--- src/rtl/tr_stack_cache_if.sv ---
// Bundle of operation, stack-view and memory spill/fill signals for tr_stack_cache.
interface tr_stack_cache_if #(
    parameter int unsigned WIDTH     = 16,
    parameter int unsigned DEPTH     = 4,
    parameter int unsigned NSRC      = 8,
    parameter int unsigned MEM_DEPTH = 256
) ();
    localparam int unsigned SelW = (NSRC > 1) ? $clog2(NSRC) : 1;
    localparam int unsigned CntW = $clog2(DEPTH + 1);
    localparam int unsigned MemW = $clog2(MEM_DEPTH + 1);

    logic [NSRC*WIDTH-1:0] src_data;
    logic [SelW-1:0]       tr_src;
    logic [1:0]            op;
    logic                  op_valid;
    logic                  op_ready;
    logic [WIDTH-1:0]      TR;
    logic [WIDTH-1:0]      NOS;
    logic [CntW-1:0]       count;
    logic [MemW-1:0]       mem_cnt;
    logic                  spill_valid;
    logic [WIDTH-1:0]      spill_data;
    logic                  spill_ready;
    logic                  fill_req;
    logic [WIDTH-1:0]      fill_data;
    logic                  fill_valid;
    logic                  err;

    // Requester / memory side
    modport master (
        output src_data, tr_src, op, op_valid, spill_ready, fill_data, fill_valid,
        input  op_ready, TR, NOS, count, mem_cnt, spill_valid, spill_data, fill_req, err
    );

    // Stack cache side
    modport slave (
        input  src_data, tr_src, op, op_valid, spill_ready, fill_data, fill_valid,
        output op_ready, TR, NOS, count, mem_cnt, spill_valid, spill_data, fill_req, err
    );
endinterface

--- src/rtl/tr_stack_cache.sv ---
// Top-of-stack register cache: DEPTH entries in registers, spill/refill to backing memory.
module tr_stack_cache #(
    parameter int unsigned WIDTH     = 16,
    parameter int unsigned DEPTH     = 4,
    parameter int unsigned NSRC      = 8,
    parameter int unsigned MEM_DEPTH = 256
) (
    input logic             CLK,
    input logic             reset,
    tr_stack_cache_if.slave bus
);
    localparam int unsigned SelW = (NSRC > 1) ? $clog2(NSRC) : 1;
    localparam int unsigned CntW = $clog2(DEPTH + 1);
    localparam int unsigned MemW = $clog2(MEM_DEPTH + 1);

    localparam logic [1:0] OpLoad = 2'd0;
    localparam logic [1:0] OpPush = 2'd1;
    localparam logic [1:0] OpPop  = 2'd2;
    localparam logic [1:0] OpSwap = 2'd3;

    typedef enum logic [1:0] {StIdle, StSpill, StFill} state_e;

    state_e           state_q, state_d;
    logic [WIDTH-1:0] entry_q [DEPTH];
    logic [WIDTH-1:0] entry_d [DEPTH];
    logic [CntW-1:0]  count_q, count_d;
    logic [MemW-1:0]  mem_cnt_q, mem_cnt_d;
    logic             err_q, err_d;
    logic [WIDTH-1:0] push_q, push_d;
    logic [WIDTH-1:0] src_sel;

    // Source mux; selects outside 0..NSRC-1 yield zero
    always_comb begin
        src_sel = '0;
        for (int k = 0; k < NSRC; k++) begin
            if (bus.tr_src == SelW'(k)) src_sel = bus.src_data[k*WIDTH +: WIDTH];
        end
    end

    // Next-state logic for the FSM and the stack entries
    always_comb begin
        state_d   = state_q;
        entry_d   = entry_q;
        count_d   = count_q;
        mem_cnt_d = mem_cnt_q;
        err_d     = err_q;
        push_d    = push_q;
        unique case (state_q)
            StIdle: begin
                if (bus.op_valid) begin
                    case (bus.op)
                        OpLoad: begin
                            entry_d[0] = src_sel;
                            if (count_q == '0) count_d = CntW'(1);
                        end
                        OpPush: begin
                            if (count_q < CntW'(DEPTH)) begin
                                for (int i = 1; i < DEPTH; i++) entry_d[i] = entry_q[i-1];
                                entry_d[0] = src_sel;
                                count_d    = count_q + CntW'(1);
                            end else if (mem_cnt_q < MemW'(MEM_DEPTH)) begin
                                // Bottom entry must reach memory before the shift
                                push_d  = src_sel;
                                state_d = StSpill;
                            end else begin
                                err_d = 1'b1;
                            end
                        end
                        OpPop: begin
                            if (count_q >= CntW'(2)) begin
                                for (int i = 0; i < DEPTH - 1; i++) entry_d[i] = entry_q[i+1];
                                entry_d[DEPTH-1] = '0;
                                count_d          = count_q - CntW'(1);
                            end else if (count_q == CntW'(1)) begin
                                if (mem_cnt_q != '0) begin
                                    state_d = StFill;
                                end else begin
                                    entry_d[0] = '0;
                                    count_d    = '0;
                                end
                            end else begin
                                err_d = 1'b1;
                            end
                        end
                        default: begin
                            if (count_q >= CntW'(2)) begin
                                entry_d[0] = entry_q[1];
                                entry_d[1] = entry_q[0];
                            end else begin
                                err_d = 1'b1;
                            end
                        end
                    endcase
                end
            end
            StSpill: begin
                if (bus.spill_ready) begin
                    for (int i = 1; i < DEPTH; i++) entry_d[i] = entry_q[i-1];
                    entry_d[0] = push_q;
                    mem_cnt_d  = mem_cnt_q + MemW'(1);
                    state_d    = StIdle;
                end
            end
            StFill: begin
                if (bus.fill_valid) begin
                    entry_d[0] = bus.fill_data;
                    mem_cnt_d  = mem_cnt_q - MemW'(1);
                    state_d    = StIdle;
                end
            end
            default: state_d = StIdle;
        endcase
    end

    // State registers; reset aborts any transfer in flight
    always_ff @(posedge CLK or posedge reset) begin
        if (reset) begin
            state_q   <= StIdle;
            count_q   <= '0;
            mem_cnt_q <= '0;
            err_q     <= 1'b0;
            push_q    <= '0;
            for (int i = 0; i < DEPTH; i++) entry_q[i] <= '0;
        end else begin
            state_q   <= state_d;
            count_q   <= count_d;
            mem_cnt_q <= mem_cnt_d;
            err_q     <= err_d;
            push_q    <= push_d;
            entry_q   <= entry_d;
        end
    end

    assign bus.op_ready    = (state_q == StIdle);
    assign bus.spill_valid = (state_q == StSpill);
    assign bus.fill_req    = (state_q == StFill);
    assign bus.spill_data  = entry_q[DEPTH-1];
    assign bus.TR          = entry_q[0];
    assign bus.NOS         = entry_q[1];
    assign bus.count       = count_q;
    assign bus.mem_cnt     = mem_cnt_q;
    assign bus.err         = err_q;
endmodule

--- src/flat_wrapper.sv ---
// flat-port wrapper written by rule: the top's interface ports become plain ports
module tr_stack_cache_flat 
#(
    parameter int unsigned WIDTH     = 16,
    parameter int unsigned DEPTH     = 4,
    parameter int unsigned NSRC      = 8,
    parameter int unsigned MEM_DEPTH = 256
)
  (CLK, reset, bus_src_data, bus_tr_src, bus_op, bus_op_valid, bus_spill_ready, bus_fill_data, bus_fill_valid, bus_op_ready, bus_TR, bus_NOS, bus_count, bus_mem_cnt, bus_spill_valid, bus_spill_data, bus_fill_req, bus_err);
  tr_stack_cache_if #(.WIDTH(WIDTH), .DEPTH(DEPTH), .NSRC(NSRC), .MEM_DEPTH(MEM_DEPTH)) bus_i ();
  input logic CLK;
  input logic reset;
  input wire logic [$bits(bus_i.src_data)-1:0] bus_src_data;
  input wire logic [$bits(bus_i.tr_src)-1:0] bus_tr_src;
  input wire logic [$bits(bus_i.op)-1:0] bus_op;
  input wire logic [$bits(bus_i.op_valid)-1:0] bus_op_valid;
  input wire logic [$bits(bus_i.spill_ready)-1:0] bus_spill_ready;
  input wire logic [$bits(bus_i.fill_data)-1:0] bus_fill_data;
  input wire logic [$bits(bus_i.fill_valid)-1:0] bus_fill_valid;
  output wire logic [$bits(bus_i.op_ready)-1:0] bus_op_ready;
  output wire logic [$bits(bus_i.TR)-1:0] bus_TR;
  output wire logic [$bits(bus_i.NOS)-1:0] bus_NOS;
  output wire logic [$bits(bus_i.count)-1:0] bus_count;
  output wire logic [$bits(bus_i.mem_cnt)-1:0] bus_mem_cnt;
  output wire logic [$bits(bus_i.spill_valid)-1:0] bus_spill_valid;
  output wire logic [$bits(bus_i.spill_data)-1:0] bus_spill_data;
  output wire logic [$bits(bus_i.fill_req)-1:0] bus_fill_req;
  output wire logic [$bits(bus_i.err)-1:0] bus_err;
  assign bus_i.src_data = bus_src_data;
  assign bus_i.tr_src = bus_tr_src;
  assign bus_i.op = bus_op;
  assign bus_i.op_valid = bus_op_valid;
  assign bus_i.spill_ready = bus_spill_ready;
  assign bus_i.fill_data = bus_fill_data;
  assign bus_i.fill_valid = bus_fill_valid;
  assign bus_op_ready = bus_i.op_ready;
  assign bus_TR = bus_i.TR;
  assign bus_NOS = bus_i.NOS;
  assign bus_count = bus_i.count;
  assign bus_mem_cnt = bus_i.mem_cnt;
  assign bus_spill_valid = bus_i.spill_valid;
  assign bus_spill_data = bus_i.spill_data;
  assign bus_fill_req = bus_i.fill_req;
  assign bus_err = bus_i.err;
  tr_stack_cache #(.WIDTH(WIDTH), .DEPTH(DEPTH), .NSRC(NSRC), .MEM_DEPTH(MEM_DEPTH)) u_core (.CLK(CLK), .reset(reset), .bus(bus_i));
endmodule
--- config.mk ---
export PLATFORM = ihp-sg13g2
export DESIGN_NAME = tr_stack_cache_flat
export DESIGN_NICKNAME = d
export VERILOG_FILES = /design/src/rtl/tr_stack_cache_if.sv /design/src/rtl/tr_stack_cache.sv /design/src/flat_wrapper.sv
export SDC_FILE = /design/constraint.sdc
export NUM_CORES = 1
export LEC_CHECK = 0
export ABC_CLOCK_PERIOD_IN_PS = 3600
export BUFFER_PORTS_ARGS = -buffer_cell sg13g2_buf_1
export CORE_AREA = 24 24 188 207
export CTS_CLUSTER_DIAMETER = 100
export DETAILED_ROUTE_END_ITERATION = 10
export DIE_AREA = 0 0 212 231
export PLACE_DENSITY = 0.72
export SLEW_MARGIN = 25
export SYNTH_ARGS = -nofsm -noshare
export SYNTH_HDL_FRONTEND = slang
export SYNTH_SLANG_ARGS = --single-unit
--- constraint.sdc ---
create_clock -name CLK -period 3.6 [get_ports CLK]
set_input_delay 0.18 -clock CLK [delete_from_list [all_inputs] [get_ports CLK]]
set_output_delay 0.18 -clock CLK [all_outputs]
set_load 0.005 [all_outputs]
Yosys cells after proc, flatten, opt, wreduce, memory -nomap -nowiden --
Index checks and enable logic that the tools add are counted.
Word-level totals: register bits 95, input port bits 154, output and inout port bits 64, logic and storage cells 119
Cells by class: $add $sub $neg 4, order comparisons 3, equality and inequality tests 37, muxes and demuxes 47, bitwise operators 2, reduce and logical (&&, ||, !) cells 17
Operators by type and width (count):
- two-way mux 16 bit | 12
- two-way mux 64 bit | 3
- case mux 16 bit (3 select lines) | 3
- case mux 48 bit (2 select lines) | 1
- case mux 32 bit (2 select lines) | 1
- two-way mux 48 bit | 1
- two-way mux 32 bit | 1
- two-way mux 9 bit | 2
- != test 2 bit, second input constant | 9
- != test 3 x 2 -> 1 bit, second input constant | 6
- case mux 9 bit (2 select lines) | 1
- two-way mux 2 bit | 8
- AND reduction 8 bit | 2
- two-way mux 3 bit | 5
- AND reduction 7 bit | 2
- equality test 3 bit, second input constant | 4
- adder 9 x 1 -> 9 bit, second input constant | 1
- less-than comparator 9 bit, second input constant | 1
- != test 3 x 1 -> 1 bit, second input constant | 3
- case mux 3 bit (3 select lines) | 1
- AND reduction 9 bit | 1
- nonzero test 9 bit | 1
- subtractor 9 x 1 -> 9 bit, second input constant | 1
- equality test 3 x 1 -> 1 bit, second input constant | 2
- other kinds (24) | 38

Logic depth before layout (Yosys ltp) --
Gate-level depths: netlist of run 1.
depth in word-level cells 13, depth in mapped cells 9, mapped depth without buffers 6

Worst setup path before layout of run 1 --
No wires, ideal clock.
path type register to register, from reg u_core.mem_cnt_q[5] (netlist: u_core.bus.mem_cnt[5]), to reg u_core.entry_q (netlist bit u_core.bus.TR[0]), setup time 0.118 ns, data arrival time 1.143 ns, data required time 3.482 ns, setup slack 2.339 ns, stages on the path, launching flop included 9, buffers on the path 3, clock period less this slack 1.261 ns, cells stage by stage dfrbpq_1 -> buf_16 -> nor4_2 -> nand4_1 -> a22oi_1 -> a21oi_2 -> buf_8 -> buf_16 -> mux2_1
On the way: longest elaborated chain between the ends 3
Ends and longest elaborated chain:
- from (decl) | RTL line tr_stack_cache.sv:27 | logic [MemW-1:0] mem_cnt_q, mem_cnt_d;
- from (signal assigned) | RTL line tr_stack_cache.sv:127 | mem_cnt_q <= mem_cnt_d;
- nonzero test 9 bit | RTL line tr_stack_cache.sv:75 | if (mem_cnt_q != '0) begin
- != test 4 x 3 -> 1 bit (no line)
- AND reduction 8 bit (no line)
- to (signal assigned) | RTL line tr_stack_cache.sv:130 | entry_q <= entry_d;
- to (decl) | RTL line tr_stack_cache.sv:24 | logic [WIDTH-1:0] entry_q [DEPTH];
No other way between the ends. A chain may end at the register's enable or synchronous reset.

Final worst setup path of run 1 --
from reg u_core.state_q[1], to out bus_fill_req
On the way: longest elaborated chain between the ends 1
Ends and longest elaborated chain:
- from (decl) | RTL line tr_stack_cache.sv:23 | state_e state_q, state_d;
- from (signal assigned) | RTL line tr_stack_cache.sv:118 | state_q <= StIdle;
- from (signal assigned) | RTL line tr_stack_cache.sv:125 | state_q <= state_d;
- equality test 2 bit | RTL line tr_stack_cache.sv:136 | assign bus.fill_req = (state_q == StFill);
- to (decl) | RTL line flat_wrapper.sv:27 | output wire logic [$bits(bus_i.fill_req)-1:0] bus_fill_req;
No other way between the ends.

==> reports/qor.yml, run 1 <==
track_usage: 0.0800
layout.nets: 1035
hp-class: "in -> reg"
syn-cell-area_um2: 11600
portBuffers: 217
power_frac_seq: 0.510
period_needed_ns: 1.77
tightest_slew_ns: 0.475
cts-root-buf: "buf_8"
drv_fanout: 1
path_class: "reg -> out"
end_kind: "primary output"
clock_power_share: 0.210
rsz0062_at_grt: "no"
yosys_register_bits: 95
synth_nets: 826
outcome: "finished with violations"
p_total_mw: 4.60
grt_max_degree: 17
ys_types: 38
rows: 47
fin_crit_sh: 0.493
yosys.area.top_type: "dfrbpq_1"
yosysSeqAreaShare: 0.400
die-area_um2: 49000
synth.most_common_cell: "mux2_1"
io_pins: 218
cts_tree: "done"
clk_path_buf_depth: 2
power_frac_comb: 0.280
endpoint: "bus_fill_req"
switching_share: 0.247
taps: 0
syn_area_per_cell_um2: 17.3
postCtsSetupBuffers: 0
p_leak_nw: 1050
fin_skew_ns: 0.00707
synthTopCellsByArea: "dfrbpq_1 40%, mux2_1 22%, buf_1 3.8%"
via_count: 5554
fin_tns_setup_ns: 0
p_int_mw: 3.47
hold_buffers: 0
startpoint_type: "flop"
setup.worst_path.start: "u_core.state_q[1]"
core_area_um2: 29100
clkSinkCount: 95
ys.flop_type: "dfrbpq_1"
synthTopCellsByCount: "140 x mux2_1, 95 x dfrbpq_1, 61 x buf_1"
timing.rr.start: "u_core.state_q[1]"
gp_congestion: 0.631
htreeDepth: 4
synth_top_area_frac: 0.400
drive_gt1_frac: 0.0386
violations: "max-fanout violations"
cap_violations: 0
grt_pass1_vias: 5893
avgViaCountPerCell: 6.31
ant_nets: 0
layout.cells.non_filler: 880
antenna_found_initial: 0
slew_headroom: 0.811
insertion_delay_ns: 0.29
clkTransAtPathRegs_ns: 0.03
max-vdd-ir-drop_mv: 5.53
crit_fanout: 8
clock.fmax_mhz: 564
initialDrtViolationCount: 411
wirelength_um: 29600
die_y_um: 231
area_growth_pct: 16.3
netlist_instances: 672
hpwl_um: 25500
cts_buffers: 17
finalHoldViolCount: 0
rr_worst_depth: 8
slew_violations: 0
first_pass_iters: 5
start_util: 0.400
routedWlPerCell_um: 33.7
antennaDiodeCount: 0
power.switching_mw: 1.14
drc: 0
power.density_nw_per_um2: 340
critPathArrivalTime_ns: 1.59
ys_warn_count: 1
grt_pass1_wl_um: 44100
final_util: 0.465
setup_viol: 0
gr-total-overflow: 0
critPathRequiredTime_ns: 3.42
whs_ns: 0.135
chipWidth_um: 212
dp.cells: 862
cts_resized: 0
r2r_end: "u_core.bus.TR[8]"
r2r_setup_slack_ns: 1.84
[critical path: stages, from the launching register on]
cell      delay, ns
dfrbpq_1       0.22
buf_1          0.16
nand2b_1       0.24
inv_2          0.11
buf_1          0.21
buf_1          0.22
buf_1          0.13
[metrics by stage]
step           cell area [µm²]  setup slack (ns)
3_5_place_dp             12800              1.73
2_1_floorplan            11600              1.57
5_1_grt                  13500              1.68
6_report                 13500              1.83
3_3_place_gp             12800              1.79
4_1_cts                  13500              1.81
[final cells by class]
| cell class | instances | area [µm²] |
|---|---|---|
| Sequential cell | 95 | 4650 |
| Timing Repair Buffer | 287 | 2080 |
| Fill cell | 1741 | 15600 |
| Clock buffer | 17 | 749 |
| Multi-Input combinational cell | 461 | 5930 |
| Clock inverter | 1 | 5.44 |
| Inverter | 19 | 107 |
[sequential cells by signal, summed over array words and instances (netlist names)]
register,flops
u_core.bus.NOS,16
u_core.push_q,16
u_core.entry_q,16
u_core.bus.count,3
u_core.bus.TR,16
u_core.bus.spill_data,16
u_core.state_q,2
u_core.bus.mem_cnt,9
u_core.bus.err,1
[kinds of logic after synthesis]
group / Yosys count / share of synthesized area
and+or+nand+nor: 200 / 0.161
DFF: 95 / 0.400
muxes: 150 / 0.240
xor gates and xnor gates: 11 / 0.0137
buffers and inverters: 116 / 0.0901
AOI/OAI and AO/OA: 100 / 0.0950
[worst min path at each step]
| stage | cells past startpoint | slack [ns] | from | to |
|---|---|---|---|---|
| after floorplan | 2 | 0.27 | u_core.push_q[11] | u_core.push_q[11] |
| after global placement | 2 | 0.29 | u_core.push_q[14] | u_core.push_q[14] |
| after detailed placement | 2 | 0.29 | u_core.push_q[12] | u_core.push_q[12] |
| after CTS | 3 | 0.11 | bus_spill_ready | u_core.state_q[0] |
| after global routing | 3 | 0.13 | bus_spill_ready | u_core.state_q[0] |
| final | 3 | 0.13 | bus_spill_ready | u_core.state_q[0] |
[power groups by stage]
stage | clock [mW] | sequential (mW) | combinational (mW)
final | 0.966 | 2.35 | 1.29
after global routing | 1.02 | 2.41 | 1.43
after CTS | 0.977 | 2.36 | 1.31
after detailed placement | 0 | 2.37 | 1.30
after global placement | 0 | 2.36 | 1.28
after floorplan | 0 | 2.26 | 1.10
[cell usage in the layout (no fill, tap or decap), types with 2 or more instances in the layout]
master,Yosys,routed
buf_1,61,287
mux2_1,140,140
dfrbpq_1,95,95
nand2_1,36,36
and2_1,31,31
o21ai_1,28,28
a22oi_1,24,24
nand3_1,22,22
nor2_1,20,20
nand2b_1,20,20
a221oi_1,20,20
inv_1,17,18
nor2b_1,16,16
a21oi_1,16,16
buf_16,2,16
a21o_1,11,11
nand4_1,9,9
nor3_1,8,8
xor2_1,7,7
or3_1,7,7
mux2_2,7,7
nand3b_1,6,6
and3_1,6,6
nor4_1,6,6
and4_1,4,4
xnor2_1,4,4
mux4_1,3,3
nor2_2,2,2
nor3_2,2,2
inv_2,2,2
or2_1,2,2
[per-layer routing]
layer / vias up / wire, µm / global-route usage
Metal3: 143 / 14500 / 0.138
Metal2: 2561 / 14100 / 0.183
Metal4: 6 / 1090 / 0.00264
Metal1: 2844 / - / -
Metal5: - / 36 / 0
(Power assumes the default switching activity.)
==> run 2, diff against run 1 <==
--- a/config.mk
+++ b/config.mk
@@ -5,7 +5,7 @@
 export SDC_FILE = /design/constraint.sdc
 export NUM_CORES = 1
 export LEC_CHECK = 0
-export ABC_CLOCK_PERIOD_IN_PS = 3600
+export ABC_CLOCK_PERIOD_IN_PS = 1760
 export BUFFER_PORTS_ARGS = -buffer_cell sg13g2_buf_1
 export CORE_AREA = 24 24 188 207
 export CTS_CLUSTER_DIAMETER = 100
==> constraint.sdc (replaced) <==
create_clock -name CLK -period 1.76 [get_ports CLK]
set_input_delay 0.088 -clock CLK [delete_from_list [all_inputs] [get_ports CLK]]
set_output_delay 0.088 -clock CLK [all_outputs]
set_load 0.005 [all_outputs]
==> run 2 against run 1 <==
  * The flow still finishes with violations (max-fanout violations)
  * Routed wire length grew 2.6%
  * Clock skew down 0.0010 ns
  * Global-route usage rose by 0.15 points
  * Combinational power is 110% higher
  * Hold slack got worse by 0.067 ns
  * Cell area up 0.95%
  * Clock power grew 110%
  * Utilization is 0.44 points higher
  * Count of clock-buffer cells in the layout is the same
  * Critical path type unchanged
  * Largest power group unchanged
==> reports/qor.yml, run 2 (synthesis results as in run 1) <==
cap_violations: 0
drv_fanout: 1
timing.rr.start: "u_core.state_q[0]"
track_usage: 0.0815
cp.depth: 6
p_leak_nw: 1040
critPathArrivalTime_ns: 1.47
rsz0062_at_grt: "no"
fin_skew_ns: 0.00606
rows: 47
switching_share: 0.250
cpMaxStageDelayCell: "dfrbpq_1"
initialDrtViolationCount: 454
violations: "max-fanout violations"
clk_path_buf_depth: 2
tightest_slew_ns: 0.455
wirelength_um: 30400
p_int_mw: 7.13
power.density_nw_per_um2: 696
layout_commonest_cell: "buf_1"
die-area_um2: 49000
fin_tns_setup_ns: 0
cts_buffers: 17
slew_headroom: 0.819
antenna_found_initial: 0
hpwl_um: 26000
power_frac_comb: 0.281
startpoint_type: "flop"
insertion_delay_ns: 0.30
path_buf_inv: 5
dp.cells: 874
cts-root-buf: "buf_8"
metal2Wirelength_um: 14500
wl_metal3_um: 14900
end_kind: "primary output"
ant_nets: 0
setup_viol: 0
route.metal4.wl_um: 1030
final_cell_mix: "288 x buf_1, 140 x mux2_1, 95 x dfrbpq_1"
layout.nets: 1047
finalHoldViolCount: 0
r2r_setup_slack_ns: 0.28
grt_max_degree: 17
avgViaCountPerCell: 6.30
power_frac_seq: 0.507
rr_worst_depth: 7
clkSinkCount: 95
gp_congestion: 0.619
postCtsSetupBuffers: 0
clkTransAtPathRegs_ns: 0.03
chipWidth_um: 212
crit_path_max_incr_delay_ns: 0.26
path_common_cell: "buf_1"
path_class: "reg -> out"
crit_chain: "buf_1 > nand2b_1 > inv_2 > buf_2 > buf_1 > buf_1"
core_area_um2: 29100
cts_tree: "done"
max-vdd-ir-drop_mv: 8.31
gr-total-overflow: 0
power.switching_mw: 2.38
first_pass_iters: 4
clock_power_share: 0.212
fin_crit_sh: 0.883
grt_pass1_wl_um: 44400
r2r_end: "u_core.bus.mem_cnt[8]"
area_growth_pct: 17.4
portBuffers: 217
via_count: 5618
slew_violations: 0
start_util: 0.400
die_y_um: 231
cts_resized: 0
critPathRequiredTime_ns: 1.67
antennaDiodeCount: 0
outcome: "finished with violations"
layout.cells.non_filler: 892
io_pins: 218
hp-class: "in -> reg"
htreeDepth: 4
cp_top_family: "buffers and inverters"
setup.worst_path.start: "u_core.state_q[1]"
taps: 0
crit_fanout: 8
drive_gt1_frac: 0.0516
clock.fmax_mhz: 643
endpoint: "bus_fill_req"
hold_buffers: 0
period_needed_ns: 1.55
drc: 0
grt_pass1_vias: 5951
routedWlPerCell_um: 34.1
## run 2: cell types whose count changed in the layout (fill, tap and decap cells not counted)
| cell | previous run | this run |
|---|---|---|
| buf_1 | 287 | 288 |
| buf_4 | 0 | 1 |
| buf_8 | 1 | 2 |
| inv_2 | 2 | 3 |
| inv_1 | 18 | 17 |
| buf_2 | 0 | 9 |
## run 2: through the flow
step                setup slack, ns  hold slack, ns  power (mW)  cell area, µm²   util
finish                        0.206          0.0683        9.51           13700  0.470
global route                 0.0510          0.0543        10.0           13700  0.470
CTS                           0.191          0.0548        9.59           13700  0.470
detailed placement            0.291           0.294        7.55           12900  0.444
global placement              0.326           0.287        7.48           12900  0.444
floorplan                     0.499           0.216        6.85           11600      -
## run 2: final cells by class
| class | instances | area (µm²) |
|---|---|---|
| Clock buffer | 17 | 749 |
| Clock inverter | 1 | 5.44 |
| Fill cell | 1725 | 15400 |
| Inverter | 19 | 109 |
| Multi-Input combinational cell | 461 | 5930 |
| Sequential cell | 95 | 4650 |
| Timing Repair Buffer | 299 | 2210 |
## run 2: worst min-delay path, cell delays in order
cell      delay, ns
buf_1          0.10
nand2b_1       0.10
nand2_1        0.04
## run 2: per-layer routing
| metal | part of all wire | up-vias | track usage |
|---|---|---|---|
| Metal3 | 0.49 | 121 | 0.141 |
| Metal4 | 0.034 | 0 | 0 |
| Metal5 | 0 | - | 0 |
| Metal1 | - | 2864 | - |
| Metal2 | 0.48 | 2633 | 0.189 |
## run 2: worst min-delay path by stage
stage	start	to	slack [ns]	depth (start not counted)
after floorplan	bus_spill_ready	u_core.state_q[0]	0.22	2
after global placement	u_core.push_q[11]	u_core.push_q[11]	0.29	2
after detailed placement	u_core.push_q[8]	u_core.push_q[8]	0.29	2
after CTS	bus_spill_ready	u_core.state_q[0]	0.05	3
after global routing	bus_spill_ready	u_core.state_q[0]	0.05	3
final	bus_spill_ready	u_core.state_q[0]	0.07	3
## run 2: power by group through the flow
stage	clock network (mW)	logic, mW	registers [mW]
5_1_grt	2.12	2.93	4.94
2_1_floorplan	0	2.25	4.60
4_1_cts	2.04	2.70	4.84
6_report	2.01	2.67	4.82
3_5_place_dp	0	2.68	4.87
3_3_place_gp	0	2.64	4.84
